### config.mk
export PLATFORM = ihp-sg13g2
export DESIGN_NAME = updn_mod_counter
export DESIGN_NICKNAME = d
export VERILOG_FILES = /design/src/rtl/updn_mod_counter.sv
export SDC_FILE = /design/constraint.sdc
export NUM_CORES = 1
export LEC_CHECK = 0
export ABC_AREA = 0
export ABC_CLOCK_PERIOD_IN_PS = 800
export BUFFER_PORTS_ARGS = -buffer_cell sg13g2_buf_1
export CAP_MARGIN = 20
export CORE_AREA = 18 18 81 84
export DETAILED_ROUTE_END_ITERATION = 10
export DIE_AREA = 0 0 99 102
export PLACE_DENSITY = 0.42
export SLEW_MARGIN = 10
export SYNTH_ARGS = -nofsm -noshare
export SYNTH_HDL_FRONTEND = slang
export SYNTH_SLANG_ARGS = --single-unit
### constraint.sdc
create_clock -name clk -period 0.8 [get_ports clk]
set_input_delay 0.12 -clock clk [delete_from_list [all_inputs] [get_ports clk]]
set_output_delay 0.12 -clock clk [all_outputs]
set_load 0.03 [all_outputs]
### src/rtl/updn_mod_counter.sv
// updn_mod_counter: modulo-MOD_VAL up/down counter with synchronous parallel load,
// terminal-count flags and a one-cycle wrap pulse.
// Optional build macro UPDN_CNT_SAT_EN adds a sat_mode input that lets the count
// saturate at either end of its range instead of wrapping.
// Default build (macro undefined): no sat_mode port, and the counter always wraps.

module updn_mod_counter #(
    parameter int WIDTH   = 4,
    parameter int MOD_VAL = 16,
    parameter int RST_VAL = 0
) (
    input  logic             clk,
    input  logic             rst,
    input  logic             count_enb,
    input  logic             updn_cnt,
    input  logic             load,
    input  logic [WIDTH-1:0] load_data,
`ifdef UPDN_CNT_SAT_EN
    input  logic             sat_mode,
`endif
    output logic [WIDTH-1:0] data_out,
    output logic             at_max,
    output logic             at_zero,
    output logic             wrap_pulse
);

    // The top of the range is held as a WIDTH-bit constant. With MOD_VAL = 2**WIDTH
    // this is all ones, so no comparison or increment ever needs more than WIDTH bits.
    localparam logic [WIDTH-1:0] MAX_VAL   = WIDTH'(MOD_VAL - 1);
    localparam logic [WIDTH-1:0] RESET_VAL = WIDTH'(RST_VAL);
    localparam logic [WIDTH-1:0] ONE       = WIDTH'(1);

    logic             sat_active;
    logic [WIDTH-1:0] next_count;
    logic             next_wrap;

`ifdef UPDN_CNT_SAT_EN
    assign sat_active = sat_mode;
`else
    assign sat_active = 1'b0;
`endif

    // Terminal-count flags decode the register directly, adding no latency.
    assign at_max  = (data_out == MAX_VAL);
    assign at_zero = (data_out == '0);

    // Next-state selection in priority order load > count > hold (reset is in the register).
    // Wrapping is detected on the current value, so no carry or borrow ever leaves WIDTH bits.
    always_comb begin
        next_count = data_out;
        next_wrap  = 1'b0;
        if (load) begin
            if (load_data > MAX_VAL) begin
                next_count = MAX_VAL;
            end else begin
                next_count = load_data;
            end
        end else if (count_enb) begin
            if (updn_cnt) begin
                if (data_out == MAX_VAL) begin
                    if (!sat_active) begin
                        next_count = '0;
                        next_wrap  = 1'b1;
                    end
                end else begin
                    next_count = data_out + ONE;
                end
            end else begin
                if (data_out == '0) begin
                    if (!sat_active) begin
                        next_count = MAX_VAL;
                        next_wrap  = 1'b1;
                    end
                end else begin
                    next_count = data_out - ONE;
                end
            end
        end
    end

    // Count register and wrap pulse, both with synchronous reset overriding everything else.
    always_ff @(posedge clk) begin
        if (rst) begin
            data_out   <= RESET_VAL;
            wrap_pulse <= 1'b0;
        end else begin
            data_out   <= next_count;
            wrap_pulse <= next_wrap;
        end
    end

endmodule

==> key figures, run 1 <==
Run status
  – Run status: complete, but fails checks
  – Failing checks: negative setup slack

Critical path
  – WS Path Type: reg -> out
  – CP delay by family, top: flip-flops
  – Crit Path Max Fanout: 8
  – Crit-path max cell delay: roughly 0.22 ns
  – Worst r2r src: data_out[1]$_SDFFE_PP0P_
  – Cell count along the critical path: 3
  – Startpoint Class: register
  – CP Data Required Time: 0.68 ns
  – Buf/Inv on CP: 2
  – Crit-path cells: nor4_2, buf_2, buf_8
  – R2R Setup Slk: -0.01 ns
  – Critical path origin: data_out[1]$_SDFFE_PP0P_
  – Worst path arrival time: 0.70 ns
  – FF-to-FF End: wrap_pulse$_SDFF_PP0_
  – Endpoint class of the critical path: output pin
  – Critical Path Sink: at_zero
  – R2R cell count: 3
  – Critical Path Slowest Stage Cell: dfrbpq_2

Yosys
  – Synth Warn #: 1
  – Multiplexer share of the synthesized area: 0.02994
  – #FFs+latches synth: 5
  – Synth Area per Inst: 16.38 sq um
  – Cell Area, Synth: 606.0 sq um
  – XOR/XNOR Fraction of Synth Area: 0.09581
  – Sequential fraction of the synthesis area: 0.4042
  – Mapped Cells: 37
  – Simple-gate portion of the synthesized area: 0.2246
  – Largest family of logic cells by synthesized area: simple AND/OR/NAND/NOR gates
  – Compound-gate portion of the synthesized area: 0.1587
  – Synth cell types: 19

Floorplanning
  – Row cnt: 17
  – Starting Density: 0.1511
  – Die height: between 100 and 150 um
  – Ports: 16
  – Chip width: between 90 and 100 um
  – Core Area: around 0.0040 sq mm
  – Tap cells: 0
  – Die Area: 0.01010 sq mm

Placed design
  – DP Worst Slack: -0.01984 ns
  – Placed Instances: between 50 and 60
  – IO Port Bufs: 15
  – Gpl congestion: about 0.46
  – Area after DPL: between 700 and 800 sq um

Final layout
  – Most common cell after layout, fill and taps aside: buf_1
  – Final cell count without fillers: 65
  – Fillers: 306
  – N_diodes: 0
  – Most frequent cells in the layout: 18 x buf_1, 5 x inv_1, 5 x a21oi_1, 5 x tiehi
  – Area grow syn2layout: 39.22%
  – Share of layout cells above drive strength 1: 0.2308
  – NumNets Final: 75
  – Post-route cell area: approximately 840 sq um

Timing
  – Slew HR: 0.9431
  – Worst-margin pin slew: 0.1428 ns
  – Max-fanout violation count: 0
  – Max-slew violation count: 0
  – Setup TNS: -0.02225 ns
  – Final worst path period share: 1.019
  – Post-Route Skew: 0.00004019 ns
  – Fmax: 1.226 GHz
  – Final Hold Fails: 0
  – Setup ws final: -0.01542 ns
  – Finish-stage setup viols: 2
  – Minimum clock period: 0.8154 ns
  – RSZ-0062 raised after global routing: yes

Detailed routing
  – 1st-iter DRT viols: 20
  – Residual DRC count: 0
  – Detail Route Antenna Nets: 0
  – DRT Pass-1 Iters: 2
  – Detailed Route WL: 1304 um
  – Routed vias/inst: 4.892
  – Total number of vias: 318
  – Wire per inst: around 20 um

Global routing
  – Largest net degree at the start of global routing: 9
  – First-pass GRT wire length: 2152 um
  – Tot GR Track Use: 0.02003
  – Initial antenna violation count: 0
  – GR Overflow Total: 0
  – Vias in the first global route: 334

CTS
  – CTS max path bufs: 2
  – Root Driver: buf_2
  – CTS tree: built
  – Clk sinks: 5
  – CTS H-Tree Depth: 1
  – CTS Buf Count: 3
  – Post-CTS Hold Buffers: 0
  – Clk slew on worst S/H paths: 0.04 ns
  – Later-pin clock latency in the skew report: approximately 0.14 ns

Worst hold path
  – Hold WC Path Type: in -> reg
  – Hold_sp: rst

Pwr
  – Worst-case vdd ir drop: 0.002459 V
  – LEAKAGE: 197.3 nW
  – PwrDens: 767.2 mW/mm^2

Job
  – Maxcap violations: 0
-- cell usage after synthesis --
| cell type | instances | area (sq um) |
|---|---|---|
| a21oi_1 | 6 | 54.43 |
| dfrbpq_1 | 5 | 244.9 |
| inv_1 | 4 | 21.77 |
| nand2_1 | 3 | 21.77 |
| o21ai_1 | 3 | 27.22 |
| xnor2_1 | 3 | 43.55 |
| a21oi_2 | 1 | 14.52 |
| and3_1 | 1 | 12.70 |
| and4_1 | 1 | 14.52 |
| and4_2 | 1 | 16.33 |
| buf_8 | 1 | 23.59 |
| mux2_1 | 1 | 18.14 |
| nand3_1 | 1 | 9.072 |
| nand4_1 | 1 | 10.89 |
| nor4_2 | 1 | 21.77 |
| or3_2 | 1 | 14.52 |
| or4_1 | 1 | 14.52 |
| tiehi | 1 | 7.258 |
| xor2_1 | 1 | 14.52 |
-- final cells by class --
class / count / area (sq um) / area share
Tie cell: 5 / 36.29 / 0.04301
Clock inverter: 1 / 5.443 / 0.006452
Sequential cell: 5 / 252.2 / 0.2989
Multi-Input combinational cell: 26 / 313.9 / 0.3720
Timing Repair Buffer: 21 / 186.9 / 0.2215
Clock buffer: 3 / 27.22 / 0.03226
Inverter: 4 / 21.77 / 0.02581
-- kinds of logic after synthesis --
group,Yosys count
simple gates,11
compound gates,10
xor+xnor,4
other cells,1
mux,1
buf+inv,5
flops,5
-- repair_timing --
item	CTS	global route
setup buffers	3	0
pin swaps	2	7
endpoints found under the hold margin	0	0
endpoints found under the setup margin	4	7
gates resized for setup	6	1
-- flip-flops by register name (all words and copies together), names as in the netlist --
| register | flops |
|---|---|
| wrap_pulse | 1 |
| data_out | 4 |
-- routing by layer --
layer	up-vias	global-route usage	routed length [um]
Metal1	185	-	-
Metal2	133	0.05642	802
Metal3	0	0.02676	502
Metal4	0	0	0
Metal5	-	0	0
-- metrics by stage --
step,utilization,total power [mW],hold WS [ns]
floorplan,-,0.4586,0.1727
global placement,0.1882,0.4950,0.2665
detailed placement,0.1882,0.4955,0.2735
CTS,0.2100,0.6504,0.1271
global route,0.2104,0.6897,0.1189
finish,0.2104,0.6473,0.1242
-- power breakdown --
group,switching (mW),internal [mW]
clock,0.0602,0.0772
combinational,0.0705,0.0618
sequential,0.0156,0.362
total,0.146,0.501
-- worst min-delay path by stage --
| stage | cells after the start | to |
|---|---|---|
| 2_1_floorplan | 1 | data_out[0]$_SDFFE_PP0P_ |
| 3_3_place_gp | 2 | data_out[0]$_SDFFE_PP0P_ |
| 3_5_place_dp | 2 | data_out[1]$_SDFFE_PP0P_ |
| 4_1_cts | 2 | data_out[1]$_SDFFE_PP0P_ |
| 5_1_grt | 2 | data_out[1]$_SDFFE_PP0P_ |
| 6_report | 2 | data_out[0]$_SDFFE_PP0P_ |
Power figures use the tool's default switching activity.
==> run 2, diff against run 1 <==
--- a/config.mk
+++ b/config.mk
@@ -5,7 +5,7 @@
 export SDC_FILE = /design/constraint.sdc
 export NUM_CORES = 1
 export LEC_CHECK = 0
-export ABC_AREA = 0
+export ABC_AREA = 1
 export ABC_CLOCK_PERIOD_IN_PS = 800
 export BUFFER_PORTS_ARGS = -buffer_cell sg13g2_buf_1
 export CAP_MARGIN = 20
==> constraint.sdc (replaced) <==
create_clock -name clk -period 0.8 [get_ports clk]
set_input_delay 0.04 -clock clk [delete_from_list [all_inputs] [get_ports clk]]
set_output_delay 0.04 -clock clk [all_outputs]
set_load 0.03 [all_outputs]
==> key figures, run 2 <==
Run status
  – Run status: finished clean

Global routing
  – Metal3 Usage GRT: 0.03828
  – GRT Metal4 Usage: 0
  – Global routing Metal2 resource utilization: 0.05454
  – Initial antenna violation count: 0
  – First-pass GRT wire length: 2340 um
  – GRT Max-Usage Layer: Metal2
  – GR Overflow Total: 0
  – Vias in the first global route: between 300 and 400
  – Tot GR Track Use: 0.02284
  – Largest net degree at the start of global routing: 7

Timing
  – Final worst path period share: 0.9558
  – Max-slew violation count: 0
  – Slew HR: 0.9283
  – Finish-stage setup viols: 0
  – Fmax: between 1 and 1.5 GHz
  – RSZ-0062 raised after global routing: yes
  – Max-fanout violation count: 0
  – Worst-margin pin slew: about 0.18 ns
  – Post-Route Skew: 0.001833 ns
  – WHS: 0.09496 ns
  – Final Hold Fails: 0
  – Minimum clock period: 0.7647 ns

Detailed routing
  – Detailed Route WL: between 1000 and 1500 um
  – Wire per inst: 20.35 um
  – Residual DRC count: 0
  – 1st-iter DRT viols: 19
  – Total number of vias: about 360
  – Routed vias/inst: 4.931
  – Detail Route Antenna Nets: 0
  – DRT Pass-1 Iters: 4

Worst hold path
  – Hold depth: 2
  – Hold WC Path Type: in -> reg
  – Hold_sp: rst
  – Hold Path Sink: data_out[2]$_SDFFE_PP0P_

Yosys
  – Synth Flop Type: dfrbpq_1
  – Synth Warn #: 1
  – Synth Area per Inst: 13.57 sq um
  – Top cell type's share of synthesized area: 0.4104
  – Sequential fraction of the synthesis area: 0.4104
  – #FFs+latches synth: 5
  – Synth area leader: dfrbpq_1
  – Synth top area cells: dfrbpq_1 41%, nand3_1 9.1%, nand2_1 7.3%, a22oi_1 7.3%, a21oi_1 6.1%
  – Cell Area, Synth: 596.9 sq um
  – Synth cell types: 16
  – Mapped Cells: 44
  – Synth top cells by count: 6 x nand2_1, 6 x nand3_1, 5 x dfrbpq_1

Floorplanning
  – Chip width: 99 um
  – Row cnt: 17
  – Tap cells: 0
  – Core Area: 0.004010 sq mm
  – Die Area: 0.01010 sq mm
  – Starting Density: 0.1489
  – Die height: just over 100 um
  – Ports: 16

Job
  – Maxcap violations: 0

Final layout
  – N_diodes: 0
  – Fillers: approximately 300
  – Share of layout cells above drive strength 1: 0.2500
  – Top flop regs: data_out x4, wrap_pulse x1
  – Area grow syn2layout: 38.30%
  – NumNets Final: 82
  – Most common cell after layout, fill and taps aside: buf_1
  – Most frequent cells in the layout: 18 x buf_1, 6 x nand2_1, 6 x nand3_1
  – Top reg by flops: data_out
  – Fin util: 0.2059
  – Max reg flops: 4

Critical path
  – FF-to-FF End: data_out[2]$_SDFFE_PP0P_
  – Endpoint class of the critical path: register
  – R2R Setup Slk: 0.04 ns
  – Most repeated library cell on the critical path: nand2_2
  – Worst path arrival time: 0.78 ns
  – WS Path Type: reg -> reg
  – Critical Path Slowest Stage Cell: dfrbpq_2
  – Crit Path Max Fanout: 4
  – Startpoint Class: register
  – CP delay by family, top: simple AND/OR/NAND/NOR gates
  – Crit-path max cell delay: 0.21 ns
  – Worst r2r src: data_out[1]$_SDFFE_PP0P_
  – R2R cell count: 7
  – Cell count along the critical path: 7
  – Buf/Inv on CP: 1
  – CP Data Required Time: 0.82 ns
  – Crit-path cells: nand2_2, nor2_2, inv_2, nand2_2, xnor2_1, nand2_1, a21oi_2

CTS
  – Clk slew on worst S/H paths: approximately 0.04 ns
  – CTS H-Tree Depth: 1
  – CTS max path bufs: 2
  – Later-pin clock latency in the skew report: 0.14 ns
  – CTS tree: built
  – Root Driver: buf_2
  – CTS Buf Count: 3
  – Post-CTS Hold Buffers: 0
  – Clk sinks: 5

Pwr
  – LEAKAGE: 198.3 nW
  – Worst-case vdd ir drop: roughly 0.0036 V
  – PwrDens: 756.5 mW/mm^2

Placed design
  – Dpl hpwl: approximately 1300 um
  – IO Port Bufs: 15
  – Gpl congestion: 0.4489
-- run 2: cell count changes in the layout (fill, tap and decap cells not counted), sizes merged, moves of 3 or more --
cell / change
a22oi: +4
nand2: +6
nor2: +3
nand3: +5
o21ai: -3
-- run 2: layer usage --
metal / share of wire / vias to the layer above / wire [um]
Metal1: - / 203 / -
Metal3: 0.40 / 0 / 582
Metal2: 0.60 / 152 / 883
Metal5: 0 / - / 0
Metal4: 0 / 0 / 0
-- run 2: layout make-up --
cell class | count | area, sq um | share of cell area
Multi-Input combinational cell | 32 | 323.0 | 0.3912
Tie cell | 5 | 36.29 | 0.04396
Clock buffer | 3 | 27.22 | 0.03297
Timing Repair Buffer | 20 | 148.8 | 0.1802
Sequential cell | 5 | 248.6 | 0.3011
Inverter | 6 | 36.29 | 0.04396
Clock inverter | 1 | 5.443 | 0.006593
-- run 2: worst max-delay path by stage --
| stage | endpoint | slack, ns | from |
|---|---|---|---|
| 2_1_floorplan | data_out[2]$_SDFFE_PP0P_ | 0.02 | data_out[1]$_SDFFE_PP0P_ |
| 3_3_place_gp | data_out[2]$_SDFFE_PP0P_ | 0.03 | data_out[1]$_SDFFE_PP0P_ |
| 3_5_place_dp | data_out[2]$_SDFFE_PP0P_ | 0.04 | data_out[1]$_SDFFE_PP0P_ |
| 4_1_cts | data_out[2]$_SDFFE_PP0P_ | 0.02 | data_out[1]$_SDFFE_PP0P_ |
| 5_1_grt | data_out[3]$_SDFFE_PP0P_ | -0.03 | data_out[1]$_SDFFE_PP0P_ |
| 6_report | data_out[2]$_SDFFE_PP0P_ | 0.04 | data_out[1]$_SDFFE_PP0P_ |
-- run 2: power by group --
group | total [mW] | switching [mW] | internal (mW)
logic | 0.120 | 0.0751 | 0.0449
registers | 0.368 | 0.00980 | 0.358
clock network | 0.136 | 0.0592 | 0.0771
total | 0.625 | 0.144 | 0.480
-- run 2: logic make-up after synthesis --
group / Yosys count / synth area share
and+or+nand+nor: 22 / 0.3344
AOI/OAI and AO/OA: 9 / 0.1578
buffers and inverters: 6 / 0.06081
DFF: 5 / 0.4104
xor gates and xnor gates: 1 / 0.02432
other: 1 / 0.01216
-- run 2: what timing repair did --
action                                  CTS  global route
pin swaps                                 0             1
gates resized for setup                   3             1
setup buffers                             0             2
endpoints found under the setup margin    2             6
endpoints found under the hold margin     0             0
-- run 2: metrics by stage --
| step | cells | setup WS (ns) | power (mW) | area [sq um] | setup TNS (ns) |
|---|---|---|---|---|---|
| floorplan | 48 | 0.02347 | 0.4446 | 629.6 | 0 |
| global placement | 66 | 0.03322 | 0.4873 | 760.2 | 0 |
| detailed placement | 66 | 0.04005 | 0.4864 | 760.2 | 0 |
| CTS | 70 | 0.02332 | 0.6303 | 803.8 | 0 |
| global route | 72 | -0.03408 | 0.6640 | 825.6 | -0.08375 |
| finish | 72 | 0.03534 | 0.6246 | 825.6 | 0 |
-- run 2: worst reg2reg max path: cells and delay by family (launching register included) --
family                    cells  stage delay [ns]
and+or+nand+nor               4             0.25
DFF                           1             0.21
xor gates and xnor gates      1             0.08
AOI/OAI and AO/OA             1             0.06
buffers and inverters         1             0.04
==> run 3, diff against run 2 <==
--- a/config.mk
+++ b/config.mk
@@ -5,7 +5,6 @@
 export SDC_FILE = /design/constraint.sdc
 export NUM_CORES = 1
 export LEC_CHECK = 0
-export ABC_AREA = 1
 export ABC_CLOCK_PERIOD_IN_PS = 800
 export BUFFER_PORTS_ARGS = -buffer_cell sg13g2_buf_1
 export CAP_MARGIN = 20
==> key figures, run 3 (synthesis gave the netlist of run 1 again) <==
Critical path
  – Worst r2r src: data_out[1]$_SDFFE_PP0P_
  – Startpoint Class: register
  – FF-to-FF End: data_out[3]$_SDFFE_PP0P_
  – WS Path Type: reg -> reg
  – Endpoint class of the critical path: register
  – R2R cell count: 4
  – Worst path arrival time: 0.81 ns
  – R2R Setup Slk: 0.01 ns
  – Crit Path Max Fanout: 8
  – CP Data Required Time: 0.82 ns
  – Critical path origin: data_out[1]$_SDFFE_PP0P_

Pwr
  – PwrDens: 745.3 mW/mm^2
  – Worst-case vdd ir drop: 0.004314 V
  – LEAKAGE: 199.8 nW

Timing
  – Slew HR: 0.9403
  – Setup TNS: 0 ns
  – WHS: 0.04131 ns
  – Minimum clock period: around 0.79 ns
  – RSZ-0062 raised after global routing: yes
  – Final worst path period share: 0.9858
  – Final Hold Fails: 0
  – Max-slew violation count: 0
  – Worst-margin pin slew: 0.1496 ns
  – Post-Route Skew: 0.00003032 ns
  – Fmax: about 1.3 GHz
  – Finish-stage setup viols: 0
  – Max-fanout violation count: 0

Detailed routing
  – Wire per inst: 20.71 um
  – Detailed Route WL: 1284 um
  – Total number of vias: 298
  – Detail Route Antenna Nets: 0
  – WL Metal3: 482 um
  – 1st-iter DRT viols: 17
  – Residual DRC count: 0
  – DRT Pass-1 Iters: 3
  – Metal4 wire len: 0 um
  – Routed vias/inst: 4.806
  – WL Metal2: 802 um

CTS
  – Post-CTS Hold Buffers: 0
  – CTS Buf Count: 3
  – CTS H-Tree Depth: 1
  – CTS tree: built
  – Post-CTS setup buffer count: 0
  – Clk sinks: 5
  – Root Driver: buf_2
  – Clk slew on worst S/H paths: approximately 0.04 ns
  – Later-pin clock latency in the skew report: approximately 0.14 ns
  – CTS max path bufs: 2

Placed design
  – Dpl hpwl: 1118 um
  – Placed Instances: 58
  – IO Port Bufs: 15
  – Gpl congestion: 0.4565
  – Area after DPL: around 750 sq um

Worst hold path
  – Hold depth: 2
  – Hold WC Path Type: in -> reg
  – Hold Path Sink: data_out[0]$_SDFFE_PP0P_
  – Hold_sp: rst

Final layout
  – Final cell count without fillers: 62
  – Share of layout cells above drive strength 1: 0.2419
  – Fin util: 0.2104
  – Most common cell after layout, fill and taps aside: buf_1
  – Max reg flops: 4
  – Area grow syn2layout: 39.22%
  – Top flop regs: data_out x4, wrap_pulse x1
  – Most frequent cells in the layout: 15 x buf_1, 5 x inv_1, 5 x a21oi_1, 5 x tiehi
  – NumNets Final: 72
  – Post-route cell area: 843.7 sq um
  – N_diodes: 0
  – Top reg by flops: data_out

Floorplanning
  – Ports: 16
  – Core Area: 0.004010 sq mm
  – Starting Density: 0.1511
  – Chip width: about 100 um
  – Die height: 102 um
  – Tap cells: 0
  – Die Area: 0.01010 sq mm
  – Row cnt: 17

Run status
  – Run status: finished clean

Global routing
  – Vias in the first global route: 298
  – Largest net degree at the start of global routing: 9
  – First-pass GRT wire length: 1922 um
  – GR Overflow Total: 0
  – Initial antenna violation count: 0
  – Tot GR Track Use: 0.01846

Job
  – Maxcap violations: 0
-- run 3: final cells by class --
cell class | count | area [sq um]
multi-input combinational | 26 | 313.9
tie | 5 | 36.29
sequential | 5 | 252.2
clock buffer | 3 | 27.22
clock inverter | 1 | 5.443
inverter | 4 | 21.77
fill | 296 | 3166
timing repair buffer | 18 | 186.9
-- run 3: critical path, stage by stage (launching register included) --
cell and delay (ns):
dfrbpq_2 0.21, or4_1 0.22, a21oi_2 0.07, xnor2_1 0.10
a21oi_1 0.07
-- run 3: power breakdown --
group	internal (mW)	total, mW	switching [mW]
clock network	0.0772	0.138	0.0608
registers	0.362	0.378	0.0162
logic	0.0474	0.113	0.0652
-- run 3: stage by stage --
step | setup WS, ns | power, mW
finish | 0.01132 | 0.6288
global route | -0.05176 | 0.6650
CTS | 0.001379 | 0.6372
detailed placement | 0.01819 | 0.4931
global placement | 0.01330 | 0.4940
floorplan | -0.1967 | 0.4586
-- run 3: worst max path at each step --
stage | slack, ns | cells past startpoint | end
2_1_floorplan | -0.20 | 4 | wrap_pulse$_SDFF_PP0_
5_1_grt | -0.05 | 4 | data_out[3]$_SDFFE_PP0P_
4_1_cts | 0.001 | 3 | at_max
3_3_place_gp | 0.01 | 4 | data_out[3]$_SDFFE_PP0P_
6_report | 0.01 | 4 | data_out[3]$_SDFFE_PP0P_
3_5_place_dp | 0.02 | 4 | data_out[3]$_SDFFE_PP0P_
-- run 3: repair_timing --
action                                  in CTS  in global routing
gates resized for setup                      4                  3
pin swaps                                    0                  4
endpoints found under the setup margin       2                  6
-- run 3: routing by layer --
layer | up-vias | GRT usage | part of all wire
Metal5 | - | 0 | 0
Metal1 | 178 | - | -
Metal3 | 0 | 0.02304 | 0.38
Metal4 | 0 | 0 | 0
Metal2 | 120 | 0.05407 | 0.62
